`src/rtl/seq_alu.sv`:
```
// seq_alu: clocked ALU with valid/ready handshakes.
// Single-cycle logic ops plus iterative shift-add MUL and restoring DIV.
module seq_alu #(
  parameter int WIDTH = 5
) (
  input  logic             clk,
  input  logic             rst_n,
  input  logic             in_valid,
  output logic             in_ready,
  input  logic [WIDTH-1:0] a,
  input  logic [WIDTH-1:0] b,
  input  logic [2:0]       opcode,
  output logic             out_valid,
  input  logic             out_ready,
  output logic [WIDTH-1:0] result,
  output logic             overflow,
  output logic             illegal_operation,
  output logic             busy
);

  localparam int CW = $clog2(WIDTH);
  localparam int W2 = 2 * WIDTH;

  typedef enum logic [1:0] {
    S_IDLE,
    S_BUSY,
    S_DONE
  } state_e;

  state_e          state_q, state_d;
  logic [W2-1:0]   acc_q, acc_d;
  logic [WIDTH-1:0] opnd_q, opnd_d;
  logic            div_q, div_d;
  logic [CW-1:0]   cnt_q, cnt_d;
  logic [WIDTH-1:0] res_q, res_d;
  logic            ovf_q, ovf_d;
  logic            ill_q, ill_d;

  logic [WIDTH-1:0] sum;
  logic [WIDTH-1:0] dif;
  logic [WIDTH:0]   mul_hi;
  logic [W2-1:0]    mul_nxt;
  logic [WIDTH:0]   div_top;
  logic [WIDTH:0]   div_dif;
  logic             div_ge;
  logic [W2-1:0]    div_nxt;
  logic [W2-1:0]    step_nxt;

  assign sum = a + b;
  assign dif = a - b;

  // Shift-add: accumulate multiplicand into the top half, shift right.
  assign mul_hi  = {1'b0, acc_q[W2-1:WIDTH]}
                 + (acc_q[0] ? {1'b0, opnd_q} : {(WIDTH+1){1'b0}});
  assign mul_nxt = {mul_hi, acc_q[WIDTH-1:1]};

  // Restoring divide: remainder in top half, quotient shifts into bottom.
  assign div_top = acc_q[W2-1:WIDTH-1];
  assign div_dif = div_top - {1'b0, opnd_q};
  assign div_ge  = ~div_dif[WIDTH];
  assign div_nxt = div_ge
                 ? {div_dif[WIDTH-1:0], acc_q[WIDTH-2:0], 1'b1}
                 : {acc_q[W2-2:0], 1'b0};

  assign step_nxt = div_q ? div_nxt : mul_nxt;

  assign in_ready          = (state_q == S_IDLE);
  assign busy              = (state_q == S_BUSY);
  assign out_valid         = (state_q == S_DONE);
  assign result            = res_q;
  assign overflow          = ovf_q;
  assign illegal_operation = ill_q;

  // State and datapath registers with synchronous active-low reset.
  always_ff @(posedge clk) begin
    if (!rst_n) begin
      state_q <= S_IDLE;
      acc_q   <= '0;
      opnd_q  <= '0;
      div_q   <= 1'b0;
      cnt_q   <= '0;
      res_q   <= '0;
      ovf_q   <= 1'b0;
      ill_q   <= 1'b0;
    end else begin
      state_q <= state_d;
      acc_q   <= acc_d;
      opnd_q  <= opnd_d;
      div_q   <= div_d;
      cnt_q   <= cnt_d;
      res_q   <= res_d;
      ovf_q   <= ovf_d;
      ill_q   <= ill_d;
    end
  end

  // Next-state: accept/decode, iterate, then hold until handshake.
  always_comb begin
    state_d = state_q;
    acc_d   = acc_q;
    opnd_d  = opnd_q;
    div_d   = div_q;
    cnt_d   = cnt_q;
    res_d   = res_q;
    ovf_d   = ovf_q;
    ill_d   = ill_q;
    unique case (state_q)
      S_IDLE: begin
        if (in_valid) begin
          state_d = S_DONE;
          res_d   = '0;
          ovf_d   = 1'b0;
          ill_d   = 1'b0;
          unique case (opcode)
            3'b000: begin
              res_d = sum;
              ovf_d = (a[WIDTH-1] == b[WIDTH-1])
                    & (sum[WIDTH-1] != a[WIDTH-1]);
            end
            3'b001: begin
              res_d = dif;
              ovf_d = (a[WIDTH-1] != b[WIDTH-1])
                    & (dif[WIDTH-1] != a[WIDTH-1]);
            end
            3'b010: res_d = a & b;
            3'b011: res_d = a | b;
            3'b100: res_d = a ^ b;
            3'b101: begin
              state_d = S_BUSY;
              acc_d   = {{WIDTH{1'b0}}, b};
              opnd_d  = a;
              div_d   = 1'b0;
              cnt_d   = '0;
            end
            3'b110: begin
              if (b == '0) begin
                ill_d = 1'b1;
              end else begin
                state_d = S_BUSY;
                acc_d   = {{WIDTH{1'b0}}, a};
                opnd_d  = b;
                div_d   = 1'b1;
                cnt_d   = '0;
              end
            end
            3'b111: ill_d = 1'b1;
          endcase
        end
      end
      S_BUSY: begin
        acc_d = step_nxt;
        cnt_d = cnt_q + CW'(1);
        if (cnt_q == CW'(WIDTH - 1)) begin
          state_d = S_DONE;
          res_d   = step_nxt[WIDTH-1:0];
          ovf_d   = div_q ? 1'b0 : (|mul_nxt[W2-1:WIDTH]);
        end
      end
      S_DONE: begin
        if (out_ready) begin
          state_d = S_IDLE;
          res_d   = '0;
          ovf_d   = 1'b0;
          ill_d   = 1'b0;
        end
      end
      default: state_d = S_IDLE;
    endcase
  end

endmodule

```
`config.mk`:
```
export PLATFORM = asap7
export DESIGN_NAME = seq_alu
export DESIGN_NICKNAME = d
export VERILOG_FILES = /design/src/rtl/seq_alu.sv
export SDC_FILE = /design/constraint.sdc
export NUM_CORES = 1
export LEC_CHECK = 0
export ABC_AREA = 1
export BUFFER_PORTS_ARGS = -buffer_cell BUFx2_ASAP7_75t_R
export CAP_MARGIN = 20
export CELL_PAD_IN_SITES_DETAIL_PLACEMENT = 1
export CELL_PAD_IN_SITES_GLOBAL_PLACEMENT = 2
export CORE_MARGIN = 2
export CORE_UTILIZATION = 41
export CORNER = TC
export CTS_CLUSTER_SIZE = 40
export DETAILED_ROUTE_END_ITERATION = 16
export PLACE_DENSITY_LB_ADDON = 0.1
export SLEW_MARGIN = 20
export SYNTH_ARGS = -nofsm -noshare
export SYNTH_HDL_FRONTEND = slang
export SYNTH_SLANG_ARGS = --single-unit
```
`constraint.sdc`:
```
# times in ps, capacitances in fF
create_clock -name clk -period 685 [get_ports clk]
set_input_delay 34.25 -clock clk [delete_from_list [all_inputs] [get_ports clk]]
set_output_delay 34.25 -clock clk [all_outputs]
set_load 5 [all_outputs]
```
# After elaboration in Yosys (flattened, before gate mapping)
# Index checks and enable logic that the tools add are counted.
[word_totals] ff_bits=28 word_cells=87
[classes] addsub=5 n_eq_ne=20 muxes=36 bitwise=5 n_reduce_logical=13
[ops] op="2-to-1 mux 10 bit" count=4
[ops] op="case mux 10 bit (2 select lines)" count=2
[ops] op="2-to-1 mux 5 bit" count=5
[ops] op="case mux 5 bit (5 select lines)" count=1
[ops] op="== test 3 bit, second input constant" count=5
[ops] op="case mux 5 bit (3 select lines)" count=1
[ops] op="case mux 3 bit (2 select lines)" count=2
[ops] op="AND reduction 4 bit" count=3
[ops] op="case mux 5 bit (2 select lines)" count=1
[ops] op="2-to-1 mux 2 bit" count=4
[ops] op="case mux 1 bit (2 select lines)" count=4
[ops] op="2-to-1 mux 1 bit" count=7
[ops] op="adder 5 x 5 -> 6 bit" count=1
[ops] op="== test 3 x 2 -> 1 bit, second input constant" count=2
[ops] op="2-to-1 mux 3 bit" count=2
[ops] op="case mux 2 bit (3 select lines)" count=1
[ops] op="AND reduction 3 bit" count=2
[ops] op="nonzero test 2 bit" count=3
[ops] op="subtractor 6 x 5 -> 6 bit" count=1
[ops] op="adder 5 bit" count=1
[ops] op="AND 5 bit" count=1
[ops] op="zero test 5 bit" count=1
[ops] op="OR 5 bit" count=1
[ops] op="OR reduction 5 bit" count=1
[ops] op="18 further kinds" count=23

# Depth between registers and ports, before layout
# Gate-level depths: netlist of the first run.
[logic_depth] ltp_word=6 mapped_depth=13 depth_no_buf=13

# Least setup slack after synthesis of the first run
# No wires, ideal clock.
[synth_timing] kind="register to register" start="register opnd_q[0]" end="register acc_q[5]" setup_ps=21.6 arrival_time_ps=319.7 required_ps=663.4 path_slack_ps=343.7 stages_incl_launch_ff=14 path_cell_list="DFFHQNx1 > INVx1 > NAND2x1 > FAx1 > INVx1 > FAx1 > INVx1 > NAND2x1 > NAND2x1 > OAI21x1 > XOR2x2 > AOI21x1 > OAI21x1 > AOI21x1"
[synth_via] elab_chain_cells=4 elab_cells_between_ends=6 classes_between="add/sub (2); mux (4)"
[synth_rtl] item="start: declaration" line="32" rtl="logic [WIDTH-1:0] opnd_q, opnd_d;"
[synth_rtl] item="start signal: assignment" line="88" rtl="opnd_q <= opnd_d;"
[synth_rtl] item="subtractor 6 x 5 -> 6 bit / 2-to-1 mux 5 bit (equally long branches)" line="59, 54"
[synth_rtl] item="2-to-1 mux 10 bit / adder 5 x 5 -> 6 bit (equally long branches)" line="62, 54"
[synth_rtl] item="2-to-1 mux 10 bit (*)" line="65" rtl="assign step_nxt = div_q ? div_nxt : mul_nxt;"
[synth_rtl] item="case mux 10 bit (2 select lines) (*)" line="107" rtl="unique case (state_q)"
[synth_rtl] item="end signal: assignment" line="78" rtl="acc_q <= '0;"
[synth_rtl] item="end signal: assignment" line="87" rtl="acc_q <= acc_d;"
[synth_rtl] item="end: declaration" line="31" rtl="logic [W2-1:0] acc_q, acc_d;"
# Mark *: on every way between the ends. The rest lies on a longest branch, timed or not.
# A chain may end at the register's enable or synchronous reset.

# Worst setup path after layout of the first run
# Same ends and word-level chain as after synthesis.

==> results of run 1 <==
## cell usage after synthesis (all sizes together) (2+ instances only)
master	n
INV	61
AOI22	3
NAND2	36
OA21	12
OAI21	27
XNOR2	2
AND3	20
BUF	10
XOR2	3
OR3	8
AND2	14
DFFHQN	28
NOR2	32
OA211	7
AOI211	2
FA	9
AO21	40
AOI21	31
## sequential cells by signal, summed over array words and instances (netlist names)
name and flops:
acc_q 10, cnt_q 3, div_q 1, illegal_operation 1, opnd_q 5, overflow 1
result 5, state_q 2
## area by class of cell
cell class,instances,area [um2]
clock buffer,3,0.219
clock inverter,1,0.0729
fill,670,48.8
inverter,61,2.83
multi-input combinational,250,26.2
sequential,28,8.16
tap,70,2.04
timing repair buffer,27,1.97
## cells by family (layout without fill, tap and decap cells)
group	count (synthesis)	after routing	share of synthesized area, %
AND/OR/NAND/NOR	112	112	26.8
flip-flops	28	28	21.4
AO/OA/AOI/OAI	123	123	34.6
XOR/XNOR	5	5	2.10
buffers and inverters	71	92	9.96
adder cells (fa/ha/maj)	10	10	5.15
## worst paths after layout
check	start	endpoint	cells past startpoint
setup / recovery	opnd_q[0]$_SDFFE_PN0P_	acc_q[5]$_SDFFE_PN0P_	13
hold / removal	out_ready	state_q[1]$_SDFFE_PN0P_	4
setup reg to reg	opnd_q[0]$_SDFFE_PN0P_	acc_q[5]$_SDFFE_PN0P_	13
hold reg to reg	cnt_q[2]$_SDFFE_PN0P_	cnt_q[2]$_SDFFE_PN0P_	2
## layer usage
metal	part of all wire [%]	track usage (%)	up-vias
M4	6.9	1.36	18
M7	0	0	-
M6	0	0	0
M2	43	14.6	1614
M1	-	-	1169
M3	48	11.9	123
M5	2.0	1.06	2
## tightest hold or removal path, cell delays in order
cell    delay (ps)
BUFx2           13
INVx1            6
AND3x1          16
OA21x2          23
## where the power goes
group	switching, mW	leakage [nW]	internal [mW]
Sequential	0.00490	6.23	0.0549
Combinational	0.0402	27.2	0.0248
Clock	0.0158	0.281	0.00523
Total	0.0609	33.7	0.0849
## what timing repair did
item	4_1_cts	5_1_grt
resized for setup	0	0
hold buffers	1	0
setup endpoints to repair	0	0
endpoints found under the hold margin	2	0
==> impl_metrics.json, run 1 <==
{
  "slew_violations": 0,
  "crit_arrival_ps": 410,
  "cts_buffer_depth": 2,
  "grt_usage_pct": 6.00,
  "io_buffers": 26,
  "vias": 2926,
  "min_period_over_period_pct": 54.5,
  "cp_num_buf_inv": 3,
  "rsz0062_at_grt": "false",
  "dpl.cell_count": 435,
  "synthCells": 349,
  "slowest_stage": "DFFHQNx1",
  "grt.overflow.total": 0,
  "fin_util_pct": 46.0,
  "critPathTopFamily": "buffers and inverters",
  "dr_wl_m3_um": 422,
  "synth_top_area_share_pct": 21.4,
  "path_class": "flip-flop to flip-flop",
  "post-cts-setup-buffers": 0,
  "finalSetupViolCount": 0,
  "initial_core_util_pct": 42.3,
  "die_area_um2": 186,
  "max_cap_viol_count": 0,
  "rows": 35,
  "status": "finished, final reports clean",
  "slowest_delay_ps": 69,
  "ys_types": 30,
  "period_needed_ps": 374,
  "dpl.hpwl_um": 735,
  "grt_max_degree": 21,
  "ctsHtreeMaxLevel": 1,
  "avgSynthCellArea_um2": 0.109,
  "clkTransAtPathRegs_ps": 56,
  "totalWireLength_um": 879,
  "synth_area_um2": 38.2,
  "holdCritPathClass": "input port to flip-flop",
  "gp_congestion": 0.570,
  "fin_cells": 440,
  "yosysTopAreaCell": "DFFHQNx1",
  "critPathLaunchType": "flip-flop",
  "coreArea_um2": 90.3,
  "synth_nets": 375,
  "slew_headroom_pct": 41.0,
  "area_growth_pct": 8.70,
  "drive_above_1_share_pct": 23.0,
  "tightestPinTransition_ps": 189,
  "worstSetupEndpointType": "flip-flop",
  "wire_per_inst_um": 2.00,
  "setup_ws_ps": 311,
  "final_common_cell": "INVx1",
  "dpl_cell_area_um2": 41.2,
  "clk_latency_ps": 56,
  "via_per_inst": 6.65,
  "cts_buffers": 3,
  "detail-route-antenna-nets": 0,
  "hold_viol_final": 0,
  "tns_ps": 0,
  "ys_warn_count": 1,
  "finClkSkew_ps": 8.58,
  "mostFrequentLayoutCells": "INVx1 (53), AO21x1 (39), NAND2x1 (33), AOI21x1 (31), BUFx2 (30)",
  "num_io_pins": 27,
  "drt_iter0_markers": 62,
  "cts_root_buf": "BUFx2",
  "m2_length_um": 376,
  "seq_area_frac_synth_pct": 21.4,
  "grt_pass1_vias": 2859,
  "async_reset_ff_share_pct": 0,
  "critPathRequiredTime_ps": 722,
  "cp_max_fo": 6,
  "path_cells": "INVx1 > NAND2x1 > FAx1 > INVx1 > FAx1 > INVx1 > NAND2x1 > NAND2x1 > OAI21x1 > XOR2x2 > AOI21x1 > OAI21x1 > AOI21x1",
  "fin_area_um2": 41.5,
  "clock_sinks": 28,
  "leakage_nw": 33.7,
  "grt_pass1_wl_um": 1440,
  "drtPass1Iterations": 4,
  "antenna_cells": 0,
  "ys_ff_latch": 28,
  "drcViolationCount": 0,
  "vdd_drop_max_mv": 0.884,
  "cts_tree": "built",
  "rrSetupSlack_ps": 311,
  "die_y_um": 13.7,
  "routed-wl-m4_um": 61,
  "die_w_um": 13.7,
  "power_mw": 0.146,
  "nets": 397,
  "fmax_ghz": 2.68,
  "dp_slack_ps": 330,
  "synthFlopType": "DFFHQNx1",
  "synth_area_leaders": "DFFHQNx1 (21%), AOI21x1 (9.5%), AO21x1 (8.9%)",
  "whs_ps": 11.6,
  "p_per_area_mw_per_mm2": 3510
}
No activity file was read; power rests on OpenSTA's default activity.
==> run 2, diff against run 1 <==
--- a/config.mk
+++ b/config.mk
@@ -11,7 +11,7 @@
 export CELL_PAD_IN_SITES_DETAIL_PLACEMENT = 1
 export CELL_PAD_IN_SITES_GLOBAL_PLACEMENT = 2
 export CORE_MARGIN = 2
-export CORE_UTILIZATION = 41
+export CORE_UTILIZATION = 38
 export CORNER = TC
 export CTS_CLUSTER_SIZE = 40
 export DETAILED_ROUTE_END_ITERATION = 16
==> constraint.sdc (replaced) <==
# times in ps, capacitances in fF
create_clock -name clk -period 352 [get_ports clk]
set_input_delay 17.6 -clock clk [delete_from_list [all_inputs] [get_ports clk]]
set_output_delay 17.6 -clock clk [all_outputs]
set_load 5 [all_outputs]
==> run 2 against run 1 <==
Against the previous run:
- first-iteration DRC count rose by 31%
- final cell count grew 3.2%
- clock skew is 0.32 ps higher
- global-route usage decreased by 0.36 points
- clock-buffer cell count stayed put
- via count increased by 0.10%
- largest cell class unchanged
- register-to-register slack lost 300 ps
- power rose by 98%
- non-clock buffer count is 12 higher
- largest power group unchanged
- clock power up 95%
- fmax increased by 9.0%
- sequential power up 92%
==> impl_metrics.json, run 2 (synthesis results as in run 1) <==
{
  "dpl_cell_area_um2": 41.8,
  "rsz0062_at_grt": "true",
  "worstSetupEndpointType": "flip-flop",
  "dpl.cell_count": 443,
  "cp-endpoint": "acc_q[5]$_SDFFE_PN0P_",
  "vdd_drop_max_mv": 1.93,
  "slew_headroom_pct": 39.4,
  "dpl.hpwl_um": 747,
  "holdCritPathClass": "input port to flip-flop",
  "mostFrequentLayoutCells": "INVx1 (52), AO21x1 (39), BUFx2 (33), NAND2x1 (32), AOI21x1 (31)",
  "tightestPinTransition_ps": 194,
  "io_buffers": 26,
  "cts_buffer_depth": 2,
  "critPathLaunchType": "flip-flop",
  "grt_pass1_wl_um": 1440,
  "via_per_inst": 6.45,
  "cts_tree": "built",
  "clk_latency_ps": 57,
  "die_w_um": 14.0,
  "fin_cells": 454,
  "crit_arrival_ps": 380,
  "hold_viol_final": 0,
  "routed-wl-m4_um": 50,
  "antenna_cells": 0,
  "min_period_over_period_pct": 97.4,
  "p_per_area_mw_per_mm2": 6770,
  "drcViolationCount": 0,
  "slew_violations": 0,
  "grt.overflow.total": 0,
  "rows": 36,
  "startpoint": "opnd_q[0]$_SDFFE_PN0P_",
  "r2r-end": "acc_q[5]$_SDFFE_PN0P_",
  "cp_num_buf_inv": 3,
  "fin_area_um2": 42.7,
  "area_growth_pct": 11.7,
  "nets": 409,
  "finalSetupViolCount": 0,
  "num_io_pins": 27,
  "period_needed_ps": 343,
  "critPathRequiredTime_ps": 389,
  "max_cap_viol_count": 0,
  "drive_above_1_share_pct": 25.9,
  "grt_max_degree": 21,
  "tns_ps": 0,
  "cts_buffers": 3,
  "clock_sinks": 28,
  "wire_per_inst_um": 1.99,
  "slowest_stage": "DFFHQNx1",
  "ctsHtreeMaxLevel": 1,
  "dr_wl_m3_um": 430,
  "final_common_cell": "INVx1",
  "cp_max_fo": 6,
  "coreArea_um2": 96.6,
  "die_area_um2": 197,
  "path_class": "flip-flop to flip-flop",
  "leakage_nw": 35.5,
  "fmax_ghz": 2.92,
  "detail-route-antenna-nets": 0,
  "rrSetupSlack_ps": 9,
  "gp_congestion": 0.560,
  "slowest_delay_ps": 67,
  "clkTransAtPathRegs_ps": 56,
  "drt_iter0_markers": 81,
  "finClkSkew_ps": 8.90,
  "cts_root_buf": "BUFx2",
  "grt_usage_pct": 5.64,
  "vias": 2929,
  "initial_core_util_pct": 39.6,
  "path_cells": "INVx2 > NAND2x2 > FAx1 > INVx1 > FAx1 > INVx1 > NAND2x1 > NAND2x1 > OAI21x1 > XOR2x2 > AOI21x1 > OAI21x1 > AOI21x1",
  "regMostFlops": "acc_q",
  "whs_ps": 7.43,
  "drtPass1Iterations": 3,
  "crit_cells": 13,
  "die_y_um": 14.0,
  "status": "finished, final reports clean",
  "worst_r2r_startpoint": "opnd_q[0]$_SDFFE_PN0P_",
  "critPathTopFamily": "flip-flops",
  "ff2ff_path_depth": 13,
  "largest_reg_flops": 10,
  "m2_length_um": 402,
  "grt_pass1_vias": 2816,
  "totalWireLength_um": 902
}
-- run 2: timing repair --
action / 4_1_cts / 5_1_grt
hold buffers: 4 / 0
endpoints found under the setup margin: 3 / 7
cloned: 0 / 0
hold endpoints to repair: 3 / 0
pin swaps: 2 / 4
resized for setup: 1 / 1
setup buffers: 2 / 1
-- run 2: per-layer routing --
layer | GRT usage, % | vias to the layer above | share of wire, %
M1 | - | 1193 | -
M2 | 13.6 | 1643 | 45
M3 | 11.0 | 79 | 48
M4 | 1.49 | 14 | 5.5
M5 | 1.13 | 0 | 2.1
M6 | 0 | 0 | 0
M7 | 0 | - | 0
-- run 2: where the power goes --
group | internal [mW] | total, mW | switching (mW)
Clock | 0.0102 | 0.0410 | 0.0309
Combinational | 0.0520 | 0.133 | 0.0806
Sequential | 0.107 | 0.115 | 0.00859
-- run 2: worst min-delay path by stage --
stage	from	to	slack (ps)	depth (start not counted)
4_1_cts	a[0]	acc_q[0]$_SDFFE_PN0P_	5	4
2_1_floorplan	rst_n	cnt_q[0]$_SDFFE_PN0P_	20	1
3_3_place_gp	rst_n	cnt_q[0]$_SDFFE_PN0P_	52	2
3_5_place_dp	rst_n	cnt_q[0]$_SDFFE_PN0P_	53	2
5_1_grt	a[0]	acc_q[0]$_SDFFE_PN0P_	4	4
6_report	a[0]	acc_q[0]$_SDFFE_PN0P_	7	4
-- run 2: worst reg2reg max path: stages, from the launching register on --
cell and delay [ps]:
DFFHQNx1 67, INVx2 19, NAND2x2 15, FAx1 23, INVx1 18, FAx1 29
INVx1 21, NAND2x1 16, NAND2x1 13, OAI21x1 18, XOR2x2 42, AOI21x1 19
OAI21x1 12, AOI21x1 13
-- run 2: stage by stage --
step                util (%)  setup WS (ps)  total power, mW
detailed placement      43.2           7.69            0.251
CTS                     44.0           3.18            0.292
global route            44.2          -8.95            0.301
global placement        43.2           12.2            0.250
floorplan                  -           10.7            0.227
finish                  44.2           9.19            0.289
-- run 2: layout make-up --
cell class                      count  area (um2)
Multi-Input combinational cell    250        26.3
Clock inverter                      1      0.0729
Tap cell                           72        2.10
Clock buffer                        3       0.219
Timing Repair Buffer               39        2.97
Sequential cell                    28        8.16
Inverter                           61        2.84
Fill cell                         727        53.9
==> run 3, diff against run 2 <==
--- a/config.mk
+++ b/config.mk
@@ -5,7 +5,6 @@
 export SDC_FILE = /design/constraint.sdc
 export NUM_CORES = 1
 export LEC_CHECK = 0
-export ABC_AREA = 1
 export BUFFER_PORTS_ARGS = -buffer_cell BUFx2_ASAP7_75t_R
 export CAP_MARGIN = 20
 export CELL_PAD_IN_SITES_DETAIL_PLACEMENT = 1
==> run 3 against run 2 <==
Against the previous run:
- global-route usage is 0.20 points higher
- register-to-register slack worse by 4 ps
- worst hold slack worse by 1.2 ps
- first-iteration DRC count is 16% higher
- via count is 4.8% higher
- sequential power is 3% higher
- flip-flop and latch count stayed put
- critical path type unchanged
==> impl_metrics.json, run 3 <==
{
  "status": "finished, final reports clean",
  "dpl_cell_area_um2": 42.2,
  "ys_ff_latch": 28,
  "period_needed_ps": 347,
  "antenna_cells": 0,
  "synth_commonest_cells": "INVx1 (43), AO21x1 (39), OA211x2 (35), DFFHQNx1 (28), AND2x2 (26)",
  "hold_viol_final": 0,
  "synth_nets": 366,
  "drive_above_1_share_pct": 43.0,
  "initial_core_util_pct": 39.8,
  "grt.overflow.total": 0,
  "nets": 391,
  "cts_tree": "built",
  "clk_latency_ps": 54,
  "synth.most_common_cell": "INVx1",
  "regMostFlops": "acc_q",
  "synthCells": 340,
  "finalSetupViolCount": 0,
  "synth_top_area_share_pct": 21.0,
  "dp_slack_ps": 7.52,
  "ctsHtreeMaxLevel": 1,
  "num_io_pins": 27,
  "die_area_um2": 199,
  "clock_sinks": 28,
  "avgSynthCellArea_um2": 0.114,
  "tightestPinTransition_ps": 130,
  "gp_congestion": 0.561,
  "min_period_over_period_pct": 98.5,
  "worstSetupEndpointType": "flip-flop",
  "slew_headroom_pct": 59.4,
  "fin_area_um2": 42.7,
  "drtPass1Iterations": 4,
  "die_w_um": 14.1,
  "totalWireLength_um": 950,
  "ff2ff_path_depth": 11,
  "vias": 3071,
  "cts_buffers": 3,
  "rows": 36,
  "dpl.cell_count": 429,
  "clkTransAtPathRegs_ps": 50,
  "critPathRequiredTime_ps": 398,
  "min_path_cells": 3,
  "cts_buffer_depth": 2,
  "detail-route-antenna-nets": 0,
  "synth_area_leaders": "DFFHQNx1 (21%), OA211x2 (10%), AO21x1 (8.8%)",
  "crit_arrival_ps": 393,
  "grt_pass1_vias": 2900,
  "coreArea_um2": 97.6,
  "largest_reg_flops": 10,
  "rsz0062_at_grt": "true",
  "finClkSkew_ps": 5.23,
  "slew_violations": 0,
  "p_per_area_mw_per_mm2": 7280,
  "yosysTopAreaCell": "DFFHQNx1",
  "leakage_nw": 38.1,
  "drcViolationCount": 0,
  "vdd_drop_max_mv": 1.87,
  "path_class": "flip-flop to flip-flop",
  "holdBufCountCts": 0,
  "ys_warn_count": 1,
  "synthFlopType": "DFFHQNx1",
  "fin_cells": 435,
  "max_cap_viol_count": 0,
  "cp_max_fo": 6,
  "fmax_ghz": 2.88,
  "drt_iter0_markers": 94,
  "grt_pass1_wl_um": 1510,
  "wire_per_inst_um": 2.18,
  "dpl.hpwl_um": 744,
  "synth_area_um2": 38.9,
  "via_per_inst": 7.06,
  "grt_max_degree": 32,
  "grt_usage_pct": 5.85,
  "die_y_um": 14.1,
  "ys_types": 36,
  "holdCritPathClass": "input port to flip-flop",
  "area_growth_pct": 9.79,
  "io_buffers": 26,
  "mostFrequentLayoutCells": "INVx1 (43), AO21x1 (39), OA211x2 (35), BUFx2 (29), DFFHQNx1 (28)",
  "seq_area_frac_synth_pct": 21.0,
  "cts_root_buf": "BUFx2",
  "async_reset_ff_share_pct": 0,
  "setup_ws_ps": 5.35,
  "final_common_cell": "INVx1",
  "critPathLaunchType": "flip-flop"
}
## run 3: cell types whose count changed after synthesis, moves of 11 or more
| cell | previous run | this run |
|---|---|---|
| BUFx2 | 5 | 16 |
| AND2x2 | 14 | 26 |
| OA211x2 | 7 | 35 |
| NOR2x1 | 29 | 12 |
| AOI21x1 | 31 | 1 |
| OAI21x1 | 27 | 5 |
## run 3: kinds of logic after synthesis
| family | after synthesis | synth area share, % |
|---|---|---|
| xor gates and xnor gates | 11 | 4.54 |
| adders and majority gates | 13 | 6.07 |
| and+or+nand+nor | 100 | 23.1 |
| DFF | 28 | 21.0 |
| buffers and inverters | 67 | 9.94 |
| AOI/OAI and AO/OA | 121 | 35.3 |
## run 3: metrics by stage
step / setup TNS, ps / hold slack (ps) / power (mW) / util (%)
after floorplan: 0 / 47.2 / 0.249 / -
after global placement: 0 / 68.3 / 0.274 / 43.2
after detailed placement: 0 / 69.3 / 0.275 / 43.2
after CTS: 0 / 6.41 / 0.308 / 43.4
after global routing: -55.0 / 4.90 / 0.322 / 43.7
final: 0 / 6.20 / 0.311 / 43.7
## run 3: power breakdown
part           leakage (nW)  total (mW)  switching (mW)  internal (mW)
clock                 0.205      0.0379          0.0289        0.00899
sequential             6.22       0.119          0.0106          0.109
combinational          31.7       0.153          0.0809         0.0724
total                  38.1       0.311           0.120          0.190
## run 3: area by class of cell
class | count | area [um2]
inverter | 46 | 2.06
multi-input combinational | 245 | 26.9
fill | 687 | 54.9
clock buffer | 3 | 0.219
sequential | 28 | 8.16
timing repair buffer | 41 | 3.21
tap | 72 | 2.10
## run 3: path summary, 6_finish.rpt
check / startpoint / endpoint / slack, ps
min reg2reg: acc_q[9]$_SDFFE_PN0P_ / acc_q[9]$_SDFFE_PN0P_ / 69
max: opnd_q[0]$_SDFFE_PN0P_ / acc_q[8]$_SDFFE_PN0P_ / 5
min: in_valid / illegal_operation$_SDFFE_PN0P_ / 6
max reg2reg: opnd_q[0]$_SDFFE_PN0P_ / acc_q[8]$_SDFFE_PN0P_ / 5
## run 3: what timing repair did
action | 4_1_cts | 5_1_grt
gates resized for setup | 0 | 1
setup buffers | 0 | 3
setup endpoints to repair | 0 | 6
## run 3: worst max-delay path: stages (launching register included)
cell	delay, ps
DFFHQNx1	62
INVx1	18
NAND2x1	14
FAx1	22
INVx1	18
FAx1	30
INVx1	24
AO21x1	26
AO221x2	45
NAND2x2	25
OA211x2	31
OA211x2	25
## run 3: metal layers
layer  up-vias  GRT usage (%)  routed length, um
M7           -              0                  0
M5           0           1.19                 17
M2        1722           14.7                420
M4          21           1.18                 54
M1        1221              -                  -
M3         107           11.3                458
M6           0              0                  0
